--- config.mk ---
export PLATFORM = ihp-sg13g2
export DESIGN_NAME = shift_issue_ctrl
export DESIGN_NICKNAME = d
export VERILOG_FILES = /design/src/rtl/shift_issue_ctrl_pkg.sv /design/src/rtl/shift_funct_decode.sv /design/src/rtl/shift_issue_ctrl.sv
export SDC_FILE = /design/constraint.sdc
export NUM_CORES = 1
export LEC_CHECK = 0
export ABC_AREA = 1
export CAP_MARGIN = 30
export CORE_MARGIN = 24
export CORE_UTILIZATION = 45
export CTS_CLUSTER_SIZE = 4
export DETAILED_ROUTE_END_ITERATION = 10
export DONT_BUFFER_PORTS = 1
export HOLD_SLACK_MARGIN = 0.06
export PLACE_DENSITY = 0.65
export SLEW_MARGIN = 20
export SYNTH_ARGS = -nofsm -noshare
export SYNTH_HDL_FRONTEND = slang
export SYNTH_SLANG_ARGS = --single-unit
--- constraint.sdc ---
create_clock -name clk -period 0.8 [get_ports clk]
set_input_delay 0.08 -clock clk [delete_from_list [all_inputs] [get_ports clk]]
set_output_delay 0.08 -clock clk [all_outputs]
set_load 0.01 [all_outputs]
--- src/rtl/shift_issue_ctrl_pkg.sv ---
// ----------------------------------------------------------------------------
// shift_issue_ctrl_pkg
// Shared definitions for the shift-instruction issue front end:
//   - R-type opcode and the six shift funct codes
//   - 3-bit shift-ALU control codes (SHC_NONE makes the ALU output 0)
//   - FSM state enum for shift_issue_ctrl
// ----------------------------------------------------------------------------
package shift_issue_ctrl_pkg;

    localparam logic [5:0] OPC_RTYPE  = 6'b000000;

    localparam logic [5:0] FUNCT_SLL  = 6'b000000;
    localparam logic [5:0] FUNCT_SRL  = 6'b000010;
    localparam logic [5:0] FUNCT_SRA  = 6'b000011;
    localparam logic [5:0] FUNCT_SLLV = 6'b000100;
    localparam logic [5:0] FUNCT_SRLV = 6'b000110;
    localparam logic [5:0] FUNCT_SRAV = 6'b000111;

    // Control bit 0 selects the variable amount, bit 1 selects right shift,
    // bit 2 selects arithmetic; 100 on its own is the "no operation" code.
    localparam logic [2:0] SHC_SLL  = 3'b000;
    localparam logic [2:0] SHC_SRL  = 3'b010;
    localparam logic [2:0] SHC_SRA  = 3'b110;
    localparam logic [2:0] SHC_SLLV = 3'b001;
    localparam logic [2:0] SHC_SRLV = 3'b011;
    localparam logic [2:0] SHC_SRAV = 3'b111;
    localparam logic [2:0] SHC_NONE = 3'b100;

    typedef enum logic [1:0] {
        IDLE  = 2'd0,
        ISSUE = 2'd1,
        RESP  = 2'd2
    } state_e;

endpackage : shift_issue_ctrl_pkg

--- src/rtl/shift_funct_decode.sv ---
// ----------------------------------------------------------------------------
// shift_funct_decode
// Combinational decode of opcode/funct into the shift-ALU control code.
// Ports:
//   i_opcode  [5:0]  instruction opcode field
//   i_funct   [5:0]  instruction funct field
//   o_sh_cont [2:0]  shift-ALU control (SHC_NONE for anything not a shift)
//   o_illegal        1 when the instruction is not one of the six shifts
// ----------------------------------------------------------------------------
module shift_funct_decode
    import shift_issue_ctrl_pkg::*;
(
    input  logic [5:0] i_opcode,
    input  logic [5:0] i_funct,
    output logic [2:0] o_sh_cont,
    output logic       o_illegal
);

    always_comb begin
        // NOTE: both outputs get a default before any branch so every path
        // assigns them and no latch is inferred.
        o_sh_cont = SHC_NONE;
        o_illegal = 1'b1;
        if (i_opcode == OPC_RTYPE) begin
            o_illegal = 1'b0;
            case (i_funct)
                FUNCT_SLL:  o_sh_cont = SHC_SLL;
                FUNCT_SRL:  o_sh_cont = SHC_SRL;
                FUNCT_SRA:  o_sh_cont = SHC_SRA;
                FUNCT_SLLV: o_sh_cont = SHC_SLLV;
                FUNCT_SRLV: o_sh_cont = SHC_SRLV;
                FUNCT_SRAV: o_sh_cont = SHC_SRAV;
                default: begin
                    o_sh_cont = SHC_NONE;
                    o_illegal = 1'b1;
                end
            endcase
        end
    end

endmodule : shift_funct_decode

--- src/rtl/shift_issue_ctrl.sv ---
// ----------------------------------------------------------------------------
// shift_issue_ctrl
// Sequential front end for the combinational shift ALU. Accepts one decoded
// R-type shift per handshake, registers the ALU control bundle, captures the
// ALU result one cycle later and offers it downstream with the rd index.
//
// Optional feature: define SHIFT_ILLEGAL_TRAP_EN to drive out_illegal=1
// alongside the (zero) result of a non-shift instruction. Without it,
// out_illegal is tied 0 and such an instruction simply returns 0.
//
// Ports:
//   clk, rst_n             clock, synchronous active-low reset
//   in_valid / in_ready    upstream handshake (in_ready is combinational)
//   instr, rs_val, rt_val  instruction word and register operands
//   sh_operand, sh_amt,    registered drive to the shift ALU
//   v_sh_amt, sh_cont
//   sh_result              combinational result from the shift ALU
//   out_valid / out_ready  downstream handshake
//   out_data, out_rd       shift result and destination register
//   out_illegal            result came from a non-shift instruction
// ----------------------------------------------------------------------------
module shift_issue_ctrl
    import shift_issue_ctrl_pkg::*;
(
    input  logic        clk,
    input  logic        rst_n,
    input  logic        in_valid,
    output logic        in_ready,
    input  logic [31:0] instr,
    input  logic [31:0] rs_val,
    input  logic [31:0] rt_val,
    output logic [31:0] sh_operand,
    output logic [5:0]  sh_amt,
    output logic [5:0]  v_sh_amt,
    output logic [2:0]  sh_cont,
    input  logic [31:0] sh_result,
    output logic        out_valid,
    input  logic        out_ready,
    output logic [31:0] out_data,
    output logic [4:0]  out_rd,
    output logic        out_illegal
);

    state_e      r_state;
    state_e      w_next_state;
    logic        w_accept;
    logic        w_issue;
    logic        w_consume;

    logic [2:0]  w_dec_cont;
    logic        w_dec_illegal;

    logic [31:0] r_sh_operand;
    logic [5:0]  r_sh_amt;
    logic [5:0]  r_v_sh_amt;
    logic [2:0]  r_sh_cont;
    logic        r_illegal;
    logic        r_out_valid;
    logic [31:0] r_out_data;
    logic [4:0]  r_out_rd;

    // Instruction bits outside opcode/rd/shamt/funct and rs_val above bit 4
    // play no part in a shift; gather them so their disuse is explicit.
    logic        w_unused;
    assign w_unused = &{1'b0, instr[25:16], rs_val[31:5]};

    shift_funct_decode u_decode (
        .i_opcode  (instr[31:26]),
        .i_funct   (instr[5:0]),
        .o_sh_cont (w_dec_cont),
        .o_illegal (w_dec_illegal)
    );

    // ------------------------------------------------------------------
    // FSM: next state and handshake strobes
    // ------------------------------------------------------------------
    always_comb begin
        w_next_state = r_state;
        in_ready     = 1'b0;
        w_accept     = 1'b0;
        w_issue      = 1'b0;
        w_consume    = 1'b0;
        case (r_state)
            IDLE: begin
                in_ready = 1'b1;
                if (in_valid) begin
                    w_accept     = 1'b1;
                    w_next_state = ISSUE;
                end
            end
            ISSUE: begin
                w_issue      = 1'b1;
                w_next_state = RESP;
            end
            RESP: begin
                if (out_ready) begin
                    w_consume    = 1'b1;
                    w_next_state = IDLE;
                end
            end
            default: w_next_state = IDLE;
        endcase
    end

    // NOTE: sequential state uses non-blocking assignments so every register
    // samples pre-edge values regardless of statement order.
    always_ff @(posedge clk) begin
        if (!rst_n) r_state <= IDLE;
        else        r_state <= w_next_state;
    end

    // ------------------------------------------------------------------
    // Datapath registers
    // ------------------------------------------------------------------
    always_ff @(posedge clk) begin
        // NOTE: every register here is reset, including the ALU drive, so the
        // ALU sees a defined no-op (SHC_NONE) until the first instruction.
        if (!rst_n) begin
            r_sh_operand <= '0;
            r_sh_amt     <= '0;
            r_v_sh_amt   <= '0;
            r_sh_cont    <= SHC_NONE;
            r_illegal    <= 1'b0;
            r_out_valid  <= 1'b0;
            r_out_data   <= '0;
            r_out_rd     <= '0;
        end else begin
            if (w_accept) begin
                r_sh_operand <= rt_val;
                r_sh_amt     <= {1'b0, instr[10:6]};
                r_v_sh_amt   <= {1'b0, rs_val[4:0]};
                r_out_rd     <= instr[15:11];
                r_sh_cont    <= w_dec_cont;
                r_illegal    <= w_dec_illegal;
            end
            if (w_issue) begin
                // SHC_NONE already zeroes the ALU; forcing 0 here keeps the
                // result defined even if the ALU disagrees.
                r_out_data  <= r_illegal ? '0 : sh_result;
                r_out_valid <= 1'b1;
            end
            if (w_consume) begin
                r_out_valid <= 1'b0;
            end
        end
    end

`ifdef SHIFT_ILLEGAL_TRAP_EN
    logic r_out_illegal;

    // Flag tracks out_valid: raised with the result, dropped when consumed.
    always_ff @(posedge clk) begin
        if (!rst_n) begin
            r_out_illegal <= 1'b0;
        end else if (w_issue) begin
            r_out_illegal <= r_illegal;
        end else if (w_consume) begin
            r_out_illegal <= 1'b0;
        end
    end

    assign out_illegal = r_out_illegal;
`else
    assign out_illegal = 1'b0;
`endif

    assign sh_operand = r_sh_operand;
    assign sh_amt     = r_sh_amt;
    assign v_sh_amt   = r_v_sh_amt;
    assign sh_cont    = r_sh_cont;
    assign out_valid  = r_out_valid;
    assign out_data   = r_out_data;
    assign out_rd     = r_out_rd;

endmodule : shift_issue_ctrl

==> run summary, run 1 <==
Initial Util - 47.2%
ant diodes - 0
post-DP HPWL - 12.8 mm
Worst Hold Launch - rst_n
RR Startpoint - r_state[1]$_SDFFE_PN0P_
VDD IR max - 12.5 mV
Worst path slowest cell - dfrbpq_2
share of layout cells above drive strength 1 - 28.2%
Metal2 wire length - 10.1 mm
placed cells - 509
Static Leak - 354 nW
total track usage - 7.65%
# IOs - 219
clk sinks - 86
fmax - 1120 MHz
hold endpoint - sh_operand[12]$_SDFFE_PN0P_
WP buf/inv - 5
Reg clk slew, reported paths - 0.03 ns
R2R cell count - 8
Setup crit end kind - register
CP peak stage delay - 0.19 ns
number of port buffers - 0
minimum clock period - 0.896 ns
crit path launch type - register
largest net degree at the start of global routing - 52
worst r2r dst - out_data[10]$_SDFFE_PN0P_
# Taps - 0
synthesized area - 0.00677 mm2
multi-input logic area - 0.00247 mm2
max-fanout violation count - 1
CP cell instances - buf_2 > inv_2 > nand2_2 > buf_2 > buf_8 > buf_16 > a21oi_2 > nor3_1
Metal3 wire length - 7.83 mm
# rows - 31
Hold Crit Class - in -> reg
post-route cell area - 0.0102 mm2
final max-slew violation count - 0
violated checks - hold timing, fanout limit, setup timing
CP Max Fanout - 8
WP data required - 0.99 ns
Critical Path Most Common Cell - buf_2
worst reg-to-reg setup slack - -0.1 ns
total power - 10.3 mW
Layout area overhead - 50.9%
CTS tree - built
Slew @ Worst Pin - 0.212 ns
Die Y - 171 um
clk_skew - 0.00293 ns
Avg Vias per Cell - 5.45
CTS Buf Count - 17
DRT iter0 DRCs - 164
kind of critical path - reg -> reg
Yosys cell types - 18
max cap viols - 0
Clock Path Buffers - 2
Clk Tree Root Cell - buf_4
number of global-route vias before repair - 3269
WL/cell - 30.3 um
Final nets - 727
DR vias - 3286
Arrival @ worst endpoint - 1.09 ns
antenna-violating nets left - 0
Initial DRT Pass Iterations - 4
yosys warns - 1
worst skew pair latency - 0.33 ns
Power Density - 1010 mW/mm2
first-pass GRT wire length - 24.1 mm
final WL - 18.3 mm
WHS Path Cells - 2
slew margin rel. - 91.6%
initial antenna violation count - 0
GRT overflow - 0
Top delay family on crit path - buffers and inverters
FF/Latch Area - 0.00422 mm2
FILL cells - 594
syn avg cell area - 17.0 um2
Mapped Cells - 399
final cycle utilization of the critical path - 112%
Final Setup Violations - 70
RSZ-0062 raised after global routing - yes
Seq cells post-synth - 86
status - complete, but fails checks
Fin. Hold Viols - 50
fin util - 71.2%
Metal4 WL - 393 um
worst setup margin - -0.0956 ns
sequential fraction of the synthesis area - 62.2%
Non-Filler Instances - 603
die width - 171 um
die area - 0.0291 mm2
Core Box Area - 0.0143 mm2
H-Tree Depth - 4
DRC viols - 0
gpl congestion - 0.601
WHS - -0.157 ns
Placement Cell Area - 0.00775 mm2
## how the worst max path moves through the flow
stage | start | end | slack, ns | depth (start not counted)
5_1_grt | r_state[1]$_SDFFE_PN0P_ | out_data[10]$_SDFFE_PN0P_ | -0.15 | 8
3_3_place_gp | r_state[1]$_SDFFE_PN0P_ | sh_operand[30]$_SDFFE_PN0P_ | -0.03 | 7
2_1_floorplan | r_state[0]$_SDFFE_PN0P_ | out_rd[0]$_SDFFE_PN0P_ | 0.03 | 6
6_report | r_state[1]$_SDFFE_PN0P_ | out_data[10]$_SDFFE_PN0P_ | -0.1 | 8
3_5_place_dp | r_state[0]$_SDFFE_PN0P_ | sh_amt[2]$_SDFFE_PN0P_ | -0.07 | 6
4_1_cts | r_state[1]$_SDFFE_PN0P_ | v_sh_amt[0]$_SDFFE_PN0P_ | -0.07 | 7
## logic make-up (layout without fill, tap and decap cells)
logic type,after synthesis,after routing,synth area share [%]
AO/OA/AOI/OAI,133,133,17.8
buffers and inverters,87,204,8.71
flip-flops,86,86,62.2
other,2,89,0.214
AND/OR/NAND/NOR,91,91,11.0
## Yosys cell counts (all sizes together)
cell type / number / area share, %
dfrbpq: 86 / 62
buf: 32 / 4.2
nor3: 32 / 4.3
tiehi: 1 / 0.11
inv: 55 / 4.5
nor2: 41 / 4.5
tielo: 1 / 0.11
nand2: 11 / 1.3
nor2b: 3 / 0.40
a21oi: 84 / 11
nand3: 2 / 0.27
o21ai: 49 / 6.6
nand2b: 2 / 0.27
## placed cells by master, fill, tap and decap left out, drive strengths merged
master	n
o21ai	49
nand3	2
dfrbpq	86
nor3	32
tiehi	86
inv	65
nand2	11
nor2	41
tielo	3
nand2b	2
buf	83
nor2b	3
dlygate4sd3	56
a21oi	84
## final cells by class
type	instances	share of cell area (%)
tie	89	6.32
clock buffer	17	3.84
timing repair buffer	122	20.6
inverter	55	3.27
clock inverter	10	0.533
sequential	86	41.3
multi-input combinational	224	24.2
## worst reg2reg max path, stage delays in order, from the launching register on
cell      delay, ns
dfrbpq_2       0.19
buf_2          0.08
inv_2          0.04
nand2_2        0.06
buf_2          0.09
buf_8          0.09
buf_16         0.08
a21oi_2        0.03
nor3_1         0.11
## where the power goes
group / internal (mW) / total, mW / switching, mW
clock network: 1.54 / 2.65 / 1.11
registers: 6.22 / 6.47 / 0.252
logic: 0.649 / 1.20 / 0.556
## stage by stage
step	worst slack, ns	setup TNS [ns]
floorplan	0.0345	0
global route	-0.152	-7.96
finish	-0.0956	-3.16
global placement	-0.0269	-0.468
detailed placement	-0.0727	-2.02
CTS	-0.0709	-2.19
## flip-flops by register name, summed over array words and instances (netlist names)
signal,flops
out_data,32
out_rd,5
out_valid,1
r_illegal,1
r_state,2
sh_amt,5
sh_cont,3
sh_operand,32
v_sh_amt,5
## what timing repair did
item                       in CTS  in global routing
setup buffers                   7                  6
pin swaps                      17                 30
gates cloned                    0                  0
hold buffers                   37                 19
setup endpoints to repair      72                 87
gates resized for setup        66                 88
hold endpoints to repair       85                 51
## metal layers
metal / up-vias / share of wire [%] / global-route usage (%)
Metal5: - / 0 / 0
Metal4: 0 / 2.2 / 0.280
Metal3: 57 / 43 / 12.2
Metal2: 1541 / 55 / 18.8
Metal1: 1688 / - / -
No activity file was read; power rests on OpenSTA's default activity.
==> run 2, diff against run 1 <==
--- a/config.mk
+++ b/config.mk
@@ -6,14 +6,14 @@
 export NUM_CORES = 1
 export LEC_CHECK = 0
 export ABC_AREA = 1
+export BUFFER_PORTS_ARGS = -buffer_cell sg13g2_buf_2
 export CAP_MARGIN = 30
-export CORE_MARGIN = 24
-export CORE_UTILIZATION = 45
+export CORE_MARGIN = 30
+export CORE_UTILIZATION = 40
 export CTS_CLUSTER_SIZE = 4
 export DETAILED_ROUTE_END_ITERATION = 10
-export DONT_BUFFER_PORTS = 1
 export HOLD_SLACK_MARGIN = 0.06
-export PLACE_DENSITY = 0.65
+export PLACE_DENSITY = 0.75
 export SLEW_MARGIN = 20
 export SYNTH_ARGS = -nofsm -noshare
 export SYNTH_HDL_FRONTEND = slang
==> run summary, run 2 (synthesis gave the netlist of run 1 again) <==
most common cell after layout, fill and taps aside - buf_2
FILL cells - 613 (+3.2%)
Setup crit end kind - register
ant diodes - 0 (unchanged)
first-pass GRT wire length - 31.9 mm (+32%)
fmax - 1100 MHz (-1.6%)
Int Power - 8.90 mW (+5.8%)
largest net degree at the start of global routing - 17 (-67%)
WP data required - 1.00 ns (about the same)
worst setup margin - -0.110 ns (-0.0146 ns)
Power Density - 859 mW/mm2 (-15%)
Reg clk slew, reported paths - 0.03 ns (about the same)
GRT overflow - 0 (unchanged)
WHS - 0.0578 ns (+0.215 ns)
clk_skew - 0.00358 ns (+0.000647 ns)
# rows - 34 (+9.7%)
violated checks - fanout limit, setup timing
commonest cells after routing, fill and taps aside - buf_2, dlygate4sd3_1, tiehi
VDD IR max - 8.99 mV (-28%)
Initial DRT Pass Iterations - 4 (unchanged)
Clock Path Buffers - 2 (unchanged)
CP Max Fanout - 6 (-2)
WL/cell - 28.4 um (-6.2%)
die width - 190 um (+11%)
Fin. Hold Viols - 0 (-100%)
Die Y - 190 um (+11%)
post-DP HPWL - 15.5 mm (+21%)
number of global-route vias before repair - 4197 (+28%)
slew margin rel. - 92.6% (+1.0 points)
max cap viols - 0 (unchanged)
antenna-violating nets left - 0 (unchanged)
Core Box Area - 0.0167 mm2 (+16%)
DRC viols - 0 (unchanged)
final cycle utilization of the critical path - 114% (+1.8 points)
Post-CTS Hold Fix Bufs - 90 (+140%)
gpl congestion - 0.597 (-0.70%)
Clock power frac - 24.3% (-1.4 points)
Avg Vias per Cell - 5.02 (-8.0%)
share of layout cells above drive strength 1 - 41.7% (+13 points)
minimum clock period - 0.910 ns (+0.0146 ns)
Clk Tree Root Cell - buf_4
crit path launch type - register
Comb pwr share - 18.3% (+6.6 points)
max-fanout violation count - 1 (unchanged)
DRT iter0 DRCs - 237 (+45%)
number of port buffers - 178 (+178)
Final nets - 952 (+31%)
initial antenna violation count - 0 (unchanged)
RSZ-0062 raised after global routing - yes
kind of critical path - reg -> reg
final WL - 23.5 mm (+29%)
CTS tree - built
Initial Util - 40.6% (-6.6 points)
worst skew pair latency - 0.33 ns (about the same)
sequential power share - 57.4% (-5.3 points)
die area - 0.0361 mm2 (+24%)
Final Setup Violations - 81 (+16%)
final max-slew violation count - 0 (unchanged)
DR vias - 4153 (+26%)
Sum Neg Setup Slack - -3.51 ns (-0.345 ns)
status - complete, but fails checks
Static Leak - 387 nW (+9.3%)
clk sinks - 86 (unchanged)
switching share of power - 19.3% (+0.81 points)
Psw - 2.14 mW (+12%)
Hold Crit Class - in -> reg
# Taps - 0 (unchanged)
total track usage - 8.05% (+0.39 points)
# IOs - 219 (unchanged)
CTS Buf Count - 17 (unchanged)
H-Tree Depth - 4 (unchanged)
Post-Place Setup Slack - -0.149 ns (-0.0760 ns)
Slew @ Worst Pin - 0.186 ns (-0.0261 ns)
Layout area overhead - 89.8%
Arrival @ worst endpoint - 1.11 ns (+0.02 ns)
[run 2: changes by cell type in the layout (fill, tap and decap cells not counted), sizes merged]
cell         before  now
dlygate4sd3      56   90
buf              83  274
[run 2: repair_timing]
| item | in CTS | in global routing |
|---|---|---|
| resized for setup | 58 | 104 |
| hold endpoints to repair | 84 | 1 |
| setup endpoints to repair | 85 | 87 |
| pin swaps | 17 | 38 |
| setup buffers | 11 | 12 |
[run 2: worst paths after layout]
kind                                                 start                          to  slack, ns  cells past startpoint
worst max-delay path               r_state[1]$_SDFFE_PN0P_    v_sh_amt[2]$_SDFFE_PN0P_      -0.11                      7
worst min-delay path                             instr[29]     sh_cont[1]$_SDFFE_PN0P_       0.06                      5
worst max register to register     r_state[1]$_SDFFE_PN0P_    v_sh_amt[2]$_SDFFE_PN0P_      -0.11                      7
worst min register to register  sh_operand[7]$_SDFFE_PN0P_  sh_operand[7]$_SDFFE_PN0P_       0.29                      2
[run 2: layout make-up]
| cell class | count | area [um2] | area share [%] |
|---|---|---|---|
| Clock inverter | 10 | 54.4 | 0.424 |
| Timing Repair Buffer | 347 | 4780 | 37.2 |
| Tie cell | 89 | 646 | 5.03 |
| Clock buffer | 17 | 392 | 3.05 |
| Multi-Input combinational cell | 224 | 2420 | 18.8 |
| Sequential cell | 86 | 4220 | 32.8 |
| Inverter | 55 | 336 | 2.61 |
[run 2: power by group through the flow]
stage,Combinational (mW),Sequential (mW),Clock (mW)
finish,2.02,6.34,2.68
floorplan,0.455,6.43,0
global route,2.16,6.36,2.87
global placement,1.17,6.37,0
detailed placement,1.20,6.38,0
CTS,1.66,6.32,2.72
[run 2: per-stage QoR]
stage                     utilization [%]  power, mW  instances  cell area (um2)
after floorplan                         -       6.88        486             7400
after global placement               56.6       7.54        691             9420
after detailed placement             56.6       7.58        692             9430
after CTS                            71.4       10.7        817            11900
after global routing                 77.1       11.4        828            12800
final                                77.1       11.0        828            12800
[run 2: routing by layer]
layer   vias up  GRT usage, %  wire length [um]
Metal3      101          11.8              9400
Metal2     1916          21.0             13400
Metal4        0         0.516               763
Metal1     2136             -                 -
Metal5        -             0                 0
[run 2: critical path, stage by stage, from the launching register on]
cell and delay (ns):
dfrbpq_2 0.19, nor2_2 0.07, nand2_2 0.06, buf_8 0.10, buf_16 0.08, buf_16 0.07, o21ai_1 0.15, a21oi_2 0.07
==> run 3, diff against run 2 <==
--- a/config.mk
+++ b/config.mk
@@ -8,12 +8,15 @@
 export ABC_AREA = 1
 export BUFFER_PORTS_ARGS = -buffer_cell sg13g2_buf_2
 export CAP_MARGIN = 30
+export CELL_PAD_IN_SITES_DETAIL_PLACEMENT = 1
+export CELL_PAD_IN_SITES_GLOBAL_PLACEMENT = 1
 export CORE_MARGIN = 30
-export CORE_UTILIZATION = 40
+export CORE_UTILIZATION = 31
 export CTS_CLUSTER_SIZE = 4
 export DETAILED_ROUTE_END_ITERATION = 10
 export HOLD_SLACK_MARGIN = 0.06
-export PLACE_DENSITY = 0.75
+export PLACE_DENSITY_LB_ADDON = 0.1
+export REMOVE_ABC_BUFFERS = 1
 export SLEW_MARGIN = 20
 export SYNTH_ARGS = -nofsm -noshare
 export SYNTH_HDL_FRONTEND = slang
==> run summary, run 3 (synthesis gave the netlist of run 1 again) <==
status - complete, but fails checks
violated checks - fanout limit, setup timing
worst setup margin - -0.0954 ns (+0.0148 ns)
total power - 12.6 mW (+14%)
CP peak stage delay - 0.18 ns (about the same)
Clk Tree Root Cell - buf_8
DRC viols - 0 (unchanged)
RSZ-0062 raised after global routing - yes
max-fanout violation count - 1 (unchanged)
number of port buffers - 178 (unchanged)
Critical Path Most Common Cell - buf_4
Top delay family on crit path - buffers and inverters
H-Tree Depth - 4 (unchanged)
final max-slew violation count - 0 (unchanged)
Slew @ Worst Pin - 0.171 ns (-0.0150 ns)
commonest cells after routing, fill and taps aside - buf_2, tiehi, dfrbpq_1
WHS - 0.0657 ns (+0.00793 ns)
Core Box Area - 0.0217 mm2 (+30%)
# rows - 39 (+15%)
Fin. Hold Viols - 0 (unchanged)
Initial DRT Pass Iterations - 4 (unchanged)
number of global-route vias before repair - 4398 (+4.8%)
most common cell after layout, fill and taps aside - buf_2
gpl congestion - 0.549 (-8.0%)
Reg clk slew, reported paths - 0.03 ns (about the same)
final WL - 22.2 mm (-5.7%)
# Taps - 0 (unchanged)
Layout area overhead - 87.2%
largest net degree at the start of global routing - 17 (unchanged)
# IOs - 219 (unchanged)
CP cell instances - nor2_2 > nand2_2 > buf_4 > buf_8 > buf_4 > o21ai_1 > a21oi_1
Avg Vias per Cell - 4.75 (-5.3%)
clk_skew - 0.00772 ns (+0.00415 ns)
die width - 208 um (+9.3%)
share of layout cells above drive strength 1 - 39.6% (-2.0 points)
die area - 0.0432 mm2 (+19%)
fmax - 1120 MHz (+1.7%)
VDD IR max - 23.7 mV (+160%)
total track usage - 6.85% (-1.2 points)
final cycle utilization of the critical path - 112% (-1.9 points)
DRT iter0 DRCs - 159 (-33%)
Static Leak - 612 nW (+58%)
Clock Path Buffers - 2 (unchanged)
slew margin rel. - 93.2% (+0.60 points)
Arrival @ worst endpoint - 1.07 ns (-0.04 ns)
Initial Util - 31.2% (-9.5 points)
DR vias - 3849 (-7.3%)
first-pass GRT wire length - 32.4 mm (+1.7%)
CP Max Fanout - 5 (-1)
WP data required - 0.97 ns (-0.03 ns)
Die Y - 208 um (+9.3%)
Final nets - 934 (-1.9%)
antenna-violating nets left - 0 (unchanged)
Worst path slowest cell - dfrbpq_2
CTS tree - built
Setup crit end kind - register
minimum clock period - 0.895 ns (-0.0148 ns)
Power Density - 995 mW/mm2 (+16%)
GRT overflow - 0 (unchanged)
post-DP HPWL - 17.1 mm (+9.9%)
crit path launch type - register
worst skew pair latency - 0.29 ns (-0.04 ns)
Hold Crit Class - in -> reg
kind of critical path - reg -> reg
max cap viols - 0 (unchanged)
CTS Buf Count - 17 (unchanged)
Final Setup Violations - 82 (+1.2%)
WP buf/inv - 3 (unchanged)
WL/cell - 27.4 um (-3.6%)
clk sinks - 86 (unchanged)
ant diodes - 0 (unchanged)
initial antenna violation count - 0 (unchanged)
run 3: metrics by stage:
step	worst slack, ns	utilization (%)	TNS [ns]	cell area [um2]	std cells
final	-0.0954	58.3	-3.39	12700	810
after floorplan	-0.687	-	-41.27	7120	454
after detailed placement	-0.142	44.0	-3.94	9560	691
after CTS	-0.120	57.5	-4.88	12500	806
after global routing	-0.197	58.3	-9.21	12700	810
after global placement	-0.0723	44.0	-1.55	9560	691
run 3: path summary, 6_finish.rpt:
| kind | startpoint | endpoint | slack [ns] | cells past startpoint |
|---|---|---|---|---|
| max | r_state[1]$_SDFFE_PN0P_ | sh_operand[25]$_SDFFE_PN0P_ | -0.1 | 7 |
| min | rst_n | sh_operand[10]$_SDFFE_PN0P_ | 0.07 | 4 |
| max reg2reg | r_state[1]$_SDFFE_PN0P_ | sh_operand[25]$_SDFFE_PN0P_ | -0.1 | 7 |
| min reg2reg | v_sh_amt[2]$_SDFFE_PN0P_ | v_sh_amt[2]$_SDFFE_PN0P_ | 0.28 | 2 |
run 3: metal layers:
metal | vias to the layer above | routed length (um) | GRT usage (%)
Metal5 | - | 3 | 0
Metal4 | 2 | 269 | 0.103
Metal3 | 29 | 9480 | 10.5
Metal2 | 1712 | 12400 | 17.6
Metal1 | 2106 | - | -
run 3: layout make-up:
cell class	count	area [um2]
sequential	86	4220
inverter	55	316
timing repair buffer	329	4350
multi-input combinational	224	2340
fill	1408	9050
clock inverter	10	54.4
tie	89	646
clock buffer	17	749
run 3: power by group:
part / switching, mW / internal (mW)
logic: 0.812 / 1.03
clock network: 1.40 / 3.03
registers: 0.108 / 6.23
run 3: worst register-to-register path, stage by stage (launching register included):
cell      delay (ns)
dfrbpq_2        0.18
nor2_2          0.07
nand2_2         0.11
buf_4           0.11
buf_8           0.07
buf_4           0.08
o21ai_1         0.10
a21oi_1         0.05
run 3: what timing repair did:
action                                  4_1_cts  5_1_grt
pin swaps                                    22       19
hold endpoints to repair                     83        0
endpoints found under the setup margin       82       86
setup buffers                                 6        5
resized for setup                            90       21
hold buffers                                 82        0
